--- src/rtl/noc_pkg.sv ---
// noc_pkg: shared constants, FSM state type and destination helpers for NoC traffic clients
package noc_pkg;

   localparam logic [15:0] LFSR_SEED = 16'hACE1;
   localparam logic [15:0] LFSR_TAPS = 16'hB400;

   typedef enum logic [1:0] {IDLE, WAIT_ACK, DONE} inj_state_t;

   function automatic logic [15:0] lfsr_next(input logic [15:0] s);
      return {s[14:0], ^(s & LFSR_TAPS)};
   endfunction

   function automatic int dest_x(input logic [15:0] s, input int xw, input int yw, input int x, input int y);
      int dx;
      int dy;
      dx = int'(s) & ((1 << xw) - 1);
      dy = (int'(s) >> xw) & ((1 << yw) - 1);
      return (dx == x && dy == y) ? (dx ^ 1) : dx;
   endfunction

endpackage

--- src/rtl/token_bucket.sv ---
// token_bucket: one token per RATE cycles, bucket depth SIGMA, starts full
module token_bucket #(
   parameter int RATE  = 20,
   parameter int SIGMA = 3
) (
   input  logic clk,
   input  logic rst,
   input  logic consume,
   output logic token_available
);

   localparam int CW = $clog2(RATE + 1);
   localparam int TW = $clog2(SIGMA + 1);

   logic [CW-1:0] r_cnt;
   logic [TW-1:0] r_tokens;
   logic          w_refill;

   assign w_refill        = (r_cnt == CW'(RATE - 1));
   assign token_available = (r_tokens != '0);

   // refill counter wraps every RATE cycles; a coinciding refill and consume cancel out
   always_ff @(posedge clk or negedge rst)
      if (!rst) begin
         r_cnt    <= '0;
         r_tokens <= TW'(SIGMA);
      end else begin
         r_cnt <= w_refill ? '0 : r_cnt + CW'(1);
         if (w_refill && !consume && r_tokens != TW'(SIGMA))
            r_tokens <= r_tokens + TW'(1);
         else if (consume && !w_refill)
            r_tokens <= r_tokens - TW'(1);
      end

endmodule

--- src/rtl/traffic_client.sv ---
// traffic_client: rate-shaped packet injector and ejection checker for one torus NoC router port
module traffic_client
   import noc_pkg::*;
#(
   parameter int X_W       = 2,
   parameter int Y_W       = 2,
   parameter int X         = 0,
   parameter int Y         = 0,
   parameter int VC_W      = 3,
   parameter int NUM_VC    = 4,
   parameter int D_W       = 32,
   parameter int N_PACKETS = 128,
   parameter int RATE      = 20,
   parameter int SIGMA     = 3
) (
   input  logic            clk,
   input  logic            rst,
   output logic            i_v,
   input  logic            i_ack,
   output logic [VC_W-1:0] i_vc,
   output logic [X_W-1:0]  i_x,
   output logic [Y_W-1:0]  i_y,
   output logic [D_W-1:0]  i_data,
   input  logic            o_v,
   input  logic [X_W-1:0]  o_x,
   input  logic [Y_W-1:0]  o_y,
   input  logic [D_W-1:0]  o_data,
   output logic            done,
   output logic [31:0]     rx_count,
   output logic            rx_err
);

   localparam int SEQ_W = $clog2(N_PACKETS + 1);
   localparam int PAD   = D_W - X_W - Y_W - SEQ_W;
   localparam logic [SEQ_W-1:0] N_ALL = SEQ_W'(N_PACKETS);

   inj_state_t       r_state;
   inj_state_t       w_next;
   logic [SEQ_W-1:0] r_sent;
   logic [15:0]      r_lfsr;
   logic [VC_W-1:0]  r_vc_cnt;
   logic             w_tok;
   logic             w_launch;
   logic [D_W-1:0]   w_data;
   logic             w_unused;

   assign i_v      = (r_state == WAIT_ACK);
   assign done     = (r_state == DONE);
   assign w_data   = D_W'({X_W'(X), Y_W'(Y), r_sent}) << PAD;
   assign w_unused = ^o_data;

   token_bucket #(.RATE(RATE), .SIGMA(SIGMA)) u_bucket (
      .clk             (clk),
      .rst             (rst),
      .consume         (w_launch),
      .token_available (w_tok)
   );

   // injection state register
   always_ff @(posedge clk or negedge rst)
      if (!rst) r_state <= IDLE;
      else      r_state <= w_next;

   // launch when a token is free, packets remain and the output slot is empty or being acked
   always_comb begin
      w_launch = w_tok && (r_sent != N_ALL) && (r_state != WAIT_ACK || i_ack);
      w_next   = r_state;
      if (w_launch)
         w_next = WAIT_ACK;
      else if (r_state != WAIT_ACK || i_ack)
         w_next = (r_sent == N_ALL) ? DONE : IDLE;
   end

   // packet fields load only on launch, so they hold while the router withholds ack
   always_ff @(posedge clk or negedge rst)
      if (!rst) begin
         r_sent   <= '0;
         r_lfsr   <= LFSR_SEED;
         r_vc_cnt <= '0;
         i_vc     <= '0;
         i_x      <= '0;
         i_y      <= '0;
         i_data   <= '0;
      end else if (w_launch) begin
         i_vc     <= r_vc_cnt;
         i_x      <= X_W'(dest_x(r_lfsr, X_W, Y_W, X, Y));
         i_y      <= r_lfsr[X_W+Y_W-1:X_W];
         i_data   <= w_data;
         r_sent   <= r_sent + SEQ_W'(1);
         r_lfsr   <= lfsr_next(r_lfsr);
         r_vc_cnt <= (r_vc_cnt == VC_W'(NUM_VC - 1)) ? '0 : r_vc_cnt + VC_W'(1);
      end

   // ejection side: count every arrival and latch any packet not addressed to us
   always_ff @(posedge clk or negedge rst)
      if (!rst) begin
         rx_count <= '0;
         rx_err   <= 1'b0;
      end else if (o_v) begin
         rx_count <= rx_count + 32'd1;
         if (o_x != X_W'(X) || o_y != Y_W'(Y)) rx_err <= 1'b1;
      end

endmodule

--- config.mk ---
export PLATFORM = asap7
export DESIGN_NAME = traffic_client
export DESIGN_NICKNAME = d
export VERILOG_FILES = /design/src/rtl/noc_pkg.sv /design/src/rtl/token_bucket.sv /design/src/rtl/traffic_client.sv
export SDC_FILE = /design/constraint.sdc
export NUM_CORES = 1
export LEC_CHECK = 0
export ABC_AREA = 1
export BUFFER_PORTS_ARGS = -buffer_cell BUFx4_ASAP7_75t_R
export CAP_MARGIN = 0
export CORE_AREA = 1 1 13.9 14.1
export CORNER = BC
export DETAILED_ROUTE_END_ITERATION = 6
export DIE_AREA = 0 0 14.9 15.1
export PLACE_DENSITY = 0.63
export SYNTH_ARGS = -nofsm -noshare
export SYNTH_HDL_FRONTEND = slang
export SYNTH_SLANG_ARGS = --single-unit
--- constraint.sdc ---
# times in ps, capacitances in fF
create_clock -name clk -period 200 [get_ports clk]
set_input_delay 0 -clock clk [delete_from_list [all_inputs] [get_ports clk]]
set_output_delay 0 -clock clk [all_outputs]
set_load 0.5 [all_outputs]
Yosys cells after proc, flatten, opt, wreduce, memory -nomap -nowiden --
Cells that the tools add are included.
Storage, ports and cells: logic and storage cells 54, bits of input ports 40, bits in registers 84, output and inout port bits 74
Operators by class: bitwise gates (word level) 1, $add $sub $neg 6, reductions and logical operators 19, equality and inequality tests 8, muxes and demuxes 8
Operators with widths (count):
- 32-bit zero test | 2
- 32-bit by 1-bit adder with 32-bit output, second input constant | 1
- 16-bit XOR reduction | 1
- 2-bit 2-to-1 mux | 5
- 2-bit nonzero test | 5
- 8-bit by 1-bit adder with 8-bit output, second input constant | 1
- 8-bit == test, second input constant | 1
- 8-bit inequality test, second input constant | 1
- 1-bit logical AND | 6
- 5-bit by 1-bit adder with 5-bit output, second input constant | 1
- 5-bit == test, second input constant | 1
- 5-bit 2-to-1 mux | 1
- 3-bit by 1-bit adder with 3-bit output, second input constant | 1
- 3-bit by 2-bit == test with 1-bit output, second input constant | 1
- 3-bit 2-to-1 mux | 1
- 2-bit by 1-bit adder with 2-bit output, second input constant | 1
- 2-bit by 1-bit == test with 1-bit output, second input constant | 1
- 2-bit == test, second input constant | 1
- 1-bit zero test | 2
- 1-bit logical OR | 2
- 2-bit by 1-bit inequality test with 1-bit output, second input constant | 1
- 2-bit inequality test, second input constant | 1
- 2-bit AND reduction | 1
- 2-bit by 1-bit subtractor with 2-bit output, second input constant | 1
- 2 further kinds | 2

Logic depth before layout (Yosys ltp) --
Gate-level depths: netlist (run 1).
word-level depth 7, gate-level depth with buffers 10, mapped depth without buffers 10

Modules after synthesis --
From an unflattened synthesis (run 1), not the netlist that was laid out.
Second synthesis, totals: cells, all modules 503, area total of the unflattened synthesis 69.532 um2
By module, submodules not included:
- traffic_client | instances 1, cells each 463, seq. area each 28.052 um2, area each 63.496 um2
- token_bucket | instances 1, cells each 40, seq. area each 2.654 um2, area each 6.036 um2

Worst setup path after synthesis (run 1) --
OpenSTA, ideal clock, no wires.
path kind flip-flop to flip-flop, start point register r_sent[3], end point register i_x[0], stages on the path, launching flop included 9, path buffers 2, period minus slack after synthesis 191.3 ps, arrival 176.6 ps, library setup time 14.6 ps, setup slack 8.7 ps, cell sequence DFFASRHQNx1 NAND2x1 NOR2x2 NAND2x2 NAND2x2 INVx3 BUFx12f BUFx12f OA22x2
Between the ends: word-level cells in the longest chain between the ends 3
RTL lines:
- from (decl) | RTL line traffic_client.sv:39 | logic [SEQ_W-1:0] r_sent;
- from (signal assigned) | RTL line traffic_client.sv:89 | r_sent <= r_sent + SEQ_W'(1);
- 8-bit inequality test | RTL line traffic_client.sv:66 | w_launch = w_tok && (r_sent != N_ALL) && (r_state != WAIT_ACK || i_ack);
- 1-bit logical AND (2 in a row) | RTL line traffic_client.sv:66
- to (signal assigned) | RTL line traffic_client.sv:86 | i_x <= X_W'(dest_x(r_lfsr, X_W, Y_W, X, Y));
- to (decl) | RTL line traffic_client.sv:21 | output logic [X_W-1:0] i_x,
No other way between the ends. A chain may end at the register's enable or synchronous reset.

Final worst setup path (run 1) --
start point register rx_count[9], end point register rx_count[25]
Between the ends: word-level cells in the longest chain between the ends 1
RTL lines:
- from (decl) | RTL line traffic_client.sv:29 | output logic [31:0] rx_count,
- from (signal assigned) | RTL line traffic_client.sv:100 | rx_count <= rx_count + 32'd1;
- 32-bit by 1-bit adder with 32-bit output | RTL line traffic_client.sv:100
No other way between the ends.

==> results list, run 1 <==
- Outcome: completed
- The min-delay analysis places its worst path in the category in2reg.
* Detail Route M3 WL: between 500 and 600 µm
- The number of antenna diodes in the final layout is 0.
* Number of endpoints failing setup at the final stage: 0
* Fraction of the mapped netlist area in simple logic gates: 25.9%
* Largest net degree at the start of global routing: 57
* Post-Synthesis Mean Instance Area: about 0.14 µm²
- Pleak: between 40 and 50 nW
- Detailed routing inserted a total of between 4,000 and 5,000 vias.
- Horiz. Die Dim: ~15 µm
- Final net count: roughly 670
- The endpoint identified for the worst register-to-register timing path is rx_count[25].
- M2 WL: ~410 µm
- Synthesized-area fraction occupied by adder cells: 0%
- M4 layer wire length in the routed design: about 100 µm
- DR pass1 iterations: 2
- The region available for standard cell placement spans roughly 170 µm².
* Max-capacitance violation count: 0
- For this run, asynchronously set or reset flops after synthesis account for 100%.
- The synthesized netlist devotes 8.10% of its cell area to compound gates.
- The largest total area in the synthesized netlist belongs to DFFASRHQNx1.
* Arrival time at the worst endpoint: 228 ps
- In the final timing run, aggregate negative setup slack is 0 ps.
* Number of port buffers: 57
* Pre-CTS setup slack: between 10 and 15 ps
- After detailed routing, the total wire length is ~1.1 mm.
* # Post-CTS Setup Buffers: 0
- The number of failing hold endpoints at the final stage is 0.
- Number of filler instances in the final layout: about 870
- R2r setup slk: ~6.1 ps
* Fin crit period: around 190 ps
- Top fanout value on the critical path: 4
- In this run the clock root is driven by a BUFx4.
- Clock-pin slew on the worst setup and hold paths: 18 ps
- CTS sink count: ~80
* Synth area leaders: DFFASRHQNx1 47%, NOR2x1 9.8%, XOR2x2 8.1%
- The congestion estimate from routability-driven global placement came to between 0.5 and 0.6.
- The longest clock path from root to sink contains 2 buffers.
- Synthesis instantiated 33 different standard cells from the library.
* Total gr overflow: 0
- # DRC: 0
- CTS buffer count: 9
- Maximum resistive drop on vdd: slightly below 0.006 V
- Measured against its own limit, the worst slew margin works out to 36.6%.
- Setup clock skew after layout: 3.14 ps
- Combinational family with the most area after synthesis: simple AND/OR/NAND/NOR gates
* Worst Hold Margin: between 2 and 2.5 ps
- Final worst setup slack: between 6 and 7 ps
- First-pass GRT wire length: between 1.5 and 2 mm
* H-tree lvl count: 3
* Via count of the first global-routing pass: between 4,000 and 5,000
- In the final layout, the share of cells above drive strength 1 is between 30% and 40%.
- Synth-to-Final Area Change: 23.8%
- The final critical path takes up between 90% and 100% of the cycle.
* CP Class: reg2reg
* Drt wl/cell: between 1.5 and 2 µm
- Crit path to: rx_count[25]
- At the pin with the least slew margin, the transition time is a little over 200 ps.
- Row count: between 40 and 50
* Required time of the worst setup path: ~230 ps
* Nature of the critical path endpoint: register
- Summed over its instances, the top area cell type makes up 47.1% of the synthesized netlist area.
- Ports: 114
- Upper clock frequency limit: between 5 and 6 GHz
* Number of DRC markers after the initial detailed-route iteration: slightly below 70
- Register bit total from synthesis: between 80 and 90
- Sequential cells were found to cover ~47% of the synthesized design area.
- Summing the areas of all xor and xnor instances in the mapped netlist gives 8.61% of the synthesized area.
* Height of the chip: 15.1 µm
- For this design the ratio of total power to cell area is slightly below 30,000 nW/µm².
* Critical register-to-register path startpoint: rx_count[9]
- The die covers around 220 µm².
* Post-Synthesis Cell Area: approximately 65 µm²
* TritonCTS clock tree: built
* Number of cell instances on the worst register-to-register path: 8
- Effective utilization at floorplan: between 30% and 40%
- Setup repair after global routing left no endpoint under its margin.
* Count of final max-slew check failures: 0
- In the layout the commonest cells are 81 x DFFASRHQNx1, 81 x TIEHIx1, 79 x INVx1.
* Synthesized instance count: 454
- Critical Path Source Type: register
* Most common flop cell mapped by yosys: DFFASRHQNx1
- The clock reaches the later pin of the worst-skew pair after 48 ps.
- Global routing used around 6.4% of the available tracks across all layers.
- DPL Wire Length: about 850 µm
- In this run the remaining antenna-violating nets after routing total 0.
* Via density: between 5 and 6
- For this run, the number of Yosys warnings is 1.
- The critical path starts at rx_count[9].
-- stage by stage --
stage	area, µm²	power, mW	cells	util (%)
global route	80.7	2.44	730	48.4
global placement	78.0	1.91	705	46.8
finish	80.7	2.34	730	48.4
CTS	80.7	2.36	730	48.4
floorplan	69.7	1.66	557	-
detailed placement	78.0	1.92	705	46.8
-- worst min path at each step --
| stage | from | endpoint | slack [ps] | cells after the start |
|---|---|---|---|---|
| 2_1_floorplan | rst | r_lfsr[0] | -26 | 0 |
| 3_3_place_gp | o_v | rx_err | 26 | 2 |
| 3_5_place_dp | rst | i_data[24] | 26 | 1 |
| 4_1_cts | o_x[0] | rx_err | 0.4 | 4 |
| 5_1_grt | o_x[0] | rx_err | 0.5 | 4 |
| 6_report | o_x[0] | rx_err | 2 | 4 |
-- metal layers --
layer  vias up  GRT usage (%)  part of all wire [%]
M1        1587              -                     -
M2        2212           13.0                    37
M3         182           13.1                    50
M4          55           2.89                   9.0
M5           0           2.55                   4.2
M6           0              0                     0
M7           -              0                     0
-- area by class of cell --
class | count | area [µm²] | area share, %
Inverter | 84 | 3.76 | 4.66
Clock buffer | 13 | 1.79 | 2.22
Clock inverter | 1 | 0.0729 | 0.0904
Sequential cell | 81 | 30.7 | 38.1
Timing Repair Buffer | 96 | 9.19 | 11.4
Tap cell | 96 | 2.80 | 3.47
Multi-Input combinational cell | 254 | 27.7 | 34.4
Tie cell | 105 | 4.59 | 5.69
-- registers in the layout (all words and copies together), names as in the netlist, 3 cells and up --
register        cells
rx_count           32
i_data              8
u_bucket.r_cnt      5
r_vc_cnt            3
r_lfsr             15
r_sent              8
i_vc                3
-- synthesized netlist by cell type (all sizes together) (3+ instances only) --
master / number
NAND2: 39
INV: 84
NAND3: 10
AND3: 9
AND2: 14
NOR2: 79
AO21: 32
AOI21: 9
DFFASRHQN: 81
XOR2: 33
OAI21: 6
NOR3: 5
OR4: 7
OA21: 3
BUF: 33
-- worst max-delay path, cell delays in order, from the launching register on --
cell and delay, ps:
DFFASRHQNx1 55, NOR2x1 15, AND2x2 20, INVx1 8, NOR2x1 20, NAND2x2 21, INVx2 7, NAND2x1 8
XOR2x2 24
-- power by group --
group          total [mW]  internal, mW  switching (mW)
logic                1.04         0.554           0.490
registers           0.862         0.741           0.121
clock network       0.435         0.233           0.202
-- what timing repair did --
action / CTS / global route
hold endpoints to repair: 76 / 0
gates resized for setup: 0 / 0
hold buffers: 11 / 0
setup endpoints to repair: 0 / 0
-- logic make-up (layout without fill, tap and decap cells) --
kind of cell / count (synthesis) / in the layout
compound gates: 52 / 52
xor+xnor: 35 / 35
buf+inv: 117 / 194
flops: 81 / 81
other cells: 2 / 105
simple gates: 167 / 167
(Power assumes the default switching activity.)
==> inputs of run 2 (changes only) <==
Settings changed: BUFFER_PORTS_ARGS -buffer_cell BUFx4_ASAP7_75t_R to default, DONT_BUFFER_PORTS from default to 1, MAX_ROUTING_LAYER from default to M5, PLACE_DENSITY 0.63 to 0.56.
==> run 2 against run 1 <==
Power is 8.5% lower. Cell area is 6.9% lower. Register-to-register slack hardly changed. Clock skew is 0.20 ps higher. Global-route usage is 1.6 points higher. Critical path type unchanged. Critical endpoint is now r_sent[4].
==> results list, run 2 (same netlist as run 1, synthesis figures left out) <==
- Outcome: completed (unchanged)
- The static leakage is 36.0 nW (was 42.6 nW).
* Drt wl/cell: 1.59 µm (was 1.52 µm)
- H-tree lvl count: 3 (unchanged)
* Upper clock frequency limit: 5.18 GHz (was 5.16 GHz)
* Final Util: 45.1% (was 48.4%)
- Total gr overflow: 0 (unchanged)
* Non-Filler Instances: 679 (was 730)
- Horiz. Die Dim: 14.9 µm (unchanged)
* Largest net degree at the start of global routing: 82 (was 57)
- Count of final max-slew check failures: 0 (unchanged)
* Max-capacitance violation count: 0 (unchanged)
- Placed Instances: 643 (was 705)
- The worst hold endpoint was r_lfsr[15] (was rx_err).
* Nature of the critical path endpoint: register (unchanged)
- CTS sink count: 81 (unchanged)
- The post-route fraction of the period consumed by the critical path is 96.6% (was 96.9%).
- Antenna diode count: 0 (unchanged)
- The routed length on M3 came to 544 µm (was 554 µm).
* Number of routed nets with antenna violations: 0 (unchanged)
- Routability Congestion: 0.573 (was 0.539)
- The count of port buffers added during placement is 0 (was 57).
- Final instance area: 75.1 µm² (was 80.7 µm²)
- The worst relative slew slack is 41.9% (was 36.6%).
* Pre-CTS setup slack: 5.99 ps (was 10.3 ps)
* DR pass1 iterations: 4 (was 2)
- Max clock buf depth: 2 (unchanged)
- Power per cell area: 28,600 nW/µm² (was 29,000 nW/µm²)
* Ports: 114 (unchanged)
- The critical path data arrival time is 228 ps (about the same).
- Clock network latency to the later pin of the worst-skew pair: 48 ps (about the same)
- # DRC: 0 (unchanged)
- CTS buffer count: 9 (unchanged)
- Maximum resistive drop on vdd: 0.00577 V (was 0.00591 V)
- Via count of the first global-routing pass: 3,831 (was 4,120)
- The die span in y came to 15.1 µm (unchanged).
- Share of post-route cells with drive strength above 1: 24.0% (was 30.1%)
- Final worst setup slack: 6.81 ps (was 6.12 ps)
- Flip-flop count of the largest register, all copies and words added: 32 (unchanged)
- The starting density of the core was 39.1% (unchanged).
- The most numerous cell on the critical path is NOR2x2 (was NOR2x1).
* Worst Hold Margin: 3.28 ps (was 2.09 ps)
- The reg-to-reg endpoint is r_sent[4] (was rx_count[25]).
* TritonCTS clock tree: built (unchanged)
- DPL Wire Length: 825 µm (was 851 µm)
- The worst hold path depth is 6 (was 4).
- The most flop-heavy register was rx_count (unchanged).
- Critical register-to-register path startpoint: u_bucket.r_tokens[0] (was rx_count[9])
- The total wire length after detailed routing came to 1.08 mm (was 1.11 mm).
* Number of cell instances on the worst register-to-register path: 8 (unchanged)
- Sum of internal, switching and leakage power: 2.14 mW (was 2.34 mW)
* Clock-pin slew on the worst setup and hold paths: 19 ps (was 18 ps)
- Cell area after placement: 71.7 µm² (was 78.0 µm²)
- Required time of the worst setup path: 234 ps (about the same)
* Final net count: 619 (was 671)
* Startpoint of the worst hold path: i_ack (was o_x[0])
* CTS root buf: BUFx4 (unchanged)
* M4 layer wire length in the routed design: 86 µm (was 100 µm)
- The wire length on M2 is 402 µm (was 410 µm).
* Total global routing track utilization: 8.03% (was 6.43%)
* R2r setup slk: 7 ps (was 6 ps)
- Critical Path Source Type: register (unchanged)
- Commonest cells after routing, fill and taps aside: 81 x DFFASRHQNx1, 81 x TIEHIx1, 79 x INVx1 (unchanged).
* Worst-path cell chain: NAND2x1, INVx1, AOI21x1, NAND2x2, BUFx3, NOR2x2, AND3x4, NOR2x2 (was NOR2x1, AND2x2, INVx1, NOR2x1, NAND2x2, INVx2, NAND2x1, XOR2x2)
- Cell with the largest stage delay on the worst path: DFFASRHQNx1 (unchanged)
* Number of endpoints failing setup at the final stage: 0 (unchanged)
- Row count: 48 (unchanged)
* Top fanout value on the critical path: 12 (was 4)
- Synth-to-Final Area Change: 15.2% (was 23.8%)
- First-pass GRT wire length: 1.79 mm (was 1.88 mm)
* Final hold violation count: 0 (unchanged)
* Largest registers: rx_count: 32 flops, r_lfsr: 15 flops (unchanged)
* Slew at the pin closest to its max-slew limit: 186 ps (was 203 ps)
- The vias after detailed routing came to 3,775 (was 4,036).
* Setup clock skew after layout: 3.35 ps (was 3.14 ps)
* DIE AREA: 225 µm² (unchanged)
- The time the final worst path needs with I/O delays and setup was 193 ps (was 194 ps).
- The critical path's largest stage delay is 46 ps (was 55 ps).
- The setup TNS came to 0 ps (unchanged).
- The initial DRC count was 38 (was 68).
* Unrepaired setup endpoints after global routing: yes (was no)
- The detailed-route vias per instance is 5.56 (was 5.53).
* CP Class: reg2reg (unchanged)
- The core area came to 167 µm² (unchanged).
- Worst Hold Class: in2reg (unchanged)
-- run 2: cell count changes in the layout (fill, tap and decap cells not counted) --
| cell | previous run | this run |
|---|---|---|
| BUFx12 | 3 | 0 |
| BUFx2 | 11 | 17 |
| BUFx3 | 26 | 24 |
| BUFx8 | 1 | 4 |
| INVx3 | 2 | 1 |
| BUFx6f | 2 | 1 |
| INVx4 | 0 | 4 |
| BUFx4 | 66 | 9 |
-- run 2: worst max-delay path by stage --
stage                               startpoint                    to  slack (ps)
after floorplan                      r_sent[3]                i_x[0]           9
after global placement    u_bucket.r_tokens[1]  u_bucket.r_tokens[0]           9
after detailed placement  u_bucket.r_tokens[1]  u_bucket.r_tokens[0]           6
after CTS                 u_bucket.r_tokens[1]  u_bucket.r_tokens[0]           3
after global routing                r_state[1]             r_sent[4]        -0.5
final                     u_bucket.r_tokens[0]             r_sent[4]           7
-- run 2: report_power, final --
part | internal, mW | switching, mW
Sequential | 0.741 | 0.120
Combinational | 0.428 | 0.469
Clock | 0.164 | 0.221
Total | 1.33 | 0.810
-- run 2: metal layers --
metal | GRT usage (%) | share of wire, % | vias to the layer above
M7 | - | 0 | -
M6 | - | 0 | 0
M5 | 2.42 | 4.4 | 0
M4 | 2.53 | 7.9 | 53
M3 | 12.8 | 50 | 138
M2 | 12.3 | 37 | 2100
M1 | - | - | 1484
-- run 2: worst max-delay path: cells and delay by family, from the launching register on --
kind / cells / cell delay (ps)
buf+inv: 2 / 39
flops: 1 / 46
compound gates: 1 / 14
simple gates: 5 / 75
-- run 2: final cells by class --
| class | instances | area, µm² |
|---|---|---|
| clock buffers | 11 | 1.27 |
| clock inverters | 4 | 0.335 |
| fillers | 877 | 91.5 |
| inverters | 84 | 3.78 |
| multi-input cells | 254 | 27.7 |
| flip-flops and latches | 81 | 30.7 |
| well taps | 96 | 2.80 |
| tie cells | 105 | 4.59 |
| repair buffers | 44 | 3.83 |
-- run 2: timing repair --
item / 4_1_cts / 5_1_grt
setup endpoints to repair: 0 / 5
hold buffers: 18 / 1
setup buffers: 0 / 2
endpoints found under the hold margin: 113 / 1
==> inputs of run 3 (changes only) <==
Settings changed: CORE_AREA 1 1 13.9 14.1 to 1 1 13.2 13.4, DIE_AREA 0 0 14.9 15.1 to 0 0 14.2 14.4, PLACE_DENSITY 0.56 to 0.61.
==> run 3 against run 2 <==
Global-route usage up 0.87 points. Power up 1.9%. Fmax up 0.99%. Critical path type unchanged.
==> results list, run 3 (same netlist as run 1, synthesis figures left out) <==
* Outcome: completed (unchanged)
- Final hold violation count: 0 (unchanged)
- # DRC: 0 (unchanged)
- Critical register-to-register path startpoint: rx_count[4] (was u_bucket.r_tokens[0])
* Upper clock frequency limit: 5.23 GHz (was 5.18 GHz)
* Non-Filler Instances: 680 (was 679)
* Multi-input gate area: 27.8 µm² (was 27.7 µm²)
* DIE AREA: 204 µm² (was 225 µm²)
* M4 layer wire length in the routed design: 82 µm (was 86 µm)
- The class of the worst hold path was in2async (was in2reg).
* Ports: 114 (unchanged)
- Accumulated negative setup slack: 0 ps (unchanged)
- The switching power came to 816 µW (was 810 µW).
* Total global routing track utilization: 8.90% (was 8.03%)
* Number of DRC markers after the initial detailed-route iteration: 77 (was 38)
- The die span in y is 14.4 µm (was 15.1 µm).
- The vias after detailed routing is 3,858 (was 3,775).
* Final instance area: 75.6 µm² (was 75.1 µm²)
* Effective utilization at floorplan: 44.1% (was 39.1%)
* Flip-flop count of the largest register, all copies and words added: 32 (unchanged)
- DR pass1 iterations: 3 (was 4)
- Cell area after placement: 71.8 µm² (was 71.7 µm²)
- Final WL: 1.08 mm (unchanged)
* Clock-pin slew on the worst setup and hold paths: 19 ps (about the same)
- Maximum resistive drop on vdd: 0.00664 V (was 0.00577 V)
- Via count of the first global-routing pass: 3,901 (was 3,831)
- The category of the worst setup path launch point is a register (unchanged).
- The max-cap check violation count is 0 (unchanged).
- The overall power after layout came to 2.18 mW (was 2.14 mW).
* Drt wl/cell: 1.59 µm (about the same)
- The time the final worst path needs with I/O delays and setup was 191 ps (was 193 ps).
- The global-route wire length before repair was 1.79 mm (about the same).
- The relative area change from synthesis to final layout was 15.9% (was 15.2%).
- Final worst setup slack: 8.70 ps (was 6.81 ps)
- The total internal power was 1.37 mW (was 1.33 mW).
- Max clock buf depth: 2 (unchanged)
* Number of port buffers: 0 (unchanged)
* CP Class: reg2reg (unchanged)
* Clock share of power: 18.4% (was 18.0%)
- The number of clock sinks seen by CTS came to 81 (unchanged).
- Std-Cell Core Area: 148 µm² (was 167 µm²)
* Count of final max-slew check failures: 0 (unchanged)
* Top fanout value on the critical path: 5 (was 12)
* Placed Instances: 640 (was 643)
* Required time of the worst setup path: 235 ps (was 234 ps)
* DPL Wire Length: 805 µm (was 825 µm)
- Largest registers: rx_count: 32 flops, r_lfsr: 15 flops (unchanged).
- The remaining global-route overflow is 0 (unchanged).
- Setup clock skew after layout: 3.28 ps (was 3.35 ps)
- The critical path data arrival time is 227 ps (was 228 ps).
- The switching share of power came to 37.4% (was 37.8%).
- Combinational fraction of design power: 42.1% (was 41.9%)
- Area taken by flip-flops and latches: 30.7 µm² (unchanged)
* Relative slew margins: 36.4% (was 41.9%)
* CTS root buf: BUFx4 (unchanged)
- Row count: 45 (was 48)
* Number of filler instances in the final layout: 759 (was 877)
* Pre-CTS setup slack: 2.00 ps (was 5.99 ps)
* Clock network latency to the later pin of the worst-skew pair: 48 ps (about the same)
* Pleak: 36.7 nW (was 36.0 nW)
- The H-tree level count came to 3 (unchanged).
- Detail Route M3 WL: 543 µm (was 544 µm)
- CTS buffer count: 9 (unchanged)
- The wire length on M2 is 409 µm (was 402 µm).
* Number of routed nets with antenna violations: 0 (unchanged)
* Routability Congestion: 0.584 (was 0.573)
- The worst-case reg-to-reg path depth is 6 (was 8).
- Share of power burned in registers: 39.4% (was 40.2%)
* Crit path launch: rx_count[4] (was u_bucket.r_tokens[0])
- Unrepaired setup endpoints after global routing: no (was yes)
* Antenna diode count: 0 (unchanged)
- Nature of the critical path endpoint: register (unchanged)
* Power per cell area: 28,900 nW/µm² (was 28,600 nW/µm²)
* Largest net degree at the start of global routing: 82 (unchanged)
- The detailed-route vias per instance is 5.67 (was 5.56).
* Post-route clock period utilization: 95.6% (was 96.6%)
- Final net count: 625 (was 619)
* TritonCTS clock tree: built (unchanged)
- Share of post-route cells with drive strength above 1: 24.7% (was 24.0%)
* Top reg by flops: rx_count (unchanged)
- The actual transition at the worst max-transition pin is 204 ps (was 186 ps).
- Number of endpoints failing setup at the final stage: 0 (unchanged)
- The die width came to 14.2 µm (was 14.9 µm).
- Commonest cells after routing, fill and taps aside: 81 x DFFASRHQNx1, 81 x TIEHIx1, 79 x INVx1 (unchanged)
[run 3: changes by cell type in the layout (fill, tap and decap cells not counted), sizes merged]
cell,previous run,this run
NAND2,39,40
INV,88,87
BUF,55,62
[run 3: power groups by stage]
stage          clock [mW]  sequential [mW]  combinational (mW)
2_1_floorplan           0            0.893               0.768
4_1_cts             0.413            0.865               0.895
6_report            0.403            0.862               0.920
3_3_place_gp            0            0.877               0.860
5_1_grt             0.430            0.870               0.974
3_5_place_dp            0            0.881               0.867
[run 3: layout make-up]
type,instances,share of cell area [%]
multi-input combinational,255,36.8
timing repair buffer,49,5.67
clock inverter,3,0.347
clock buffer,13,1.95
inverter,84,5.00
tie,105,6.08
sequential,81,40.6
tap,90,3.47
[run 3: path summary, 6_finish.rpt]
| kind | to | slack, ps |
|---|---|---|
| max | rx_count[28] | 9 |
| max reg2reg | rx_count[28] | 9 |
| max in group asynchronous | u_bucket.r_tokens[1] | 96 |
| min in group clk | r_lfsr[15] | 6 |
| min reg2reg | u_bucket.r_cnt[0] | 38 |
| min | i_data[24] | 0.1 |
[run 3: stage by stage]
stage / utilization (%) / hold WS (ps)
after floorplan: - / -25.8
after global placement: 48.6 / -9.05
after detailed placement: 48.6 / -9.04
after CTS: 50.7 / 0.259
after global routing: 51.2 / 4.62
final: 51.2 / 0.112
[run 3: worst max-delay path: stages (launching register included)]
cell and delay [ps]:
DFFASRHQNx1 51, NOR2x1 20, NAND2x1 27, NOR3x2 20, BUFx3 22, NAND3x1 11
XOR2x2 26
[run 3: metal layers]
metal / track usage (%) / part of all wire, %
M2: 14.3 / 38
M5: 2.78 / 4.3
M4: 2.53 / 7.6
M7: - / 0
M6: - / 0
M3: 13.9 / 50
[run 3: what timing repair did]
action / in CTS / in global routing
gates cloned: 0 / 1
pin swaps: 0 / 1
hold buffers: 16 / 2
setup buffers: 0 / 5
setup endpoints to repair: 1 / 11
endpoints found under the hold margin: 116 / 8
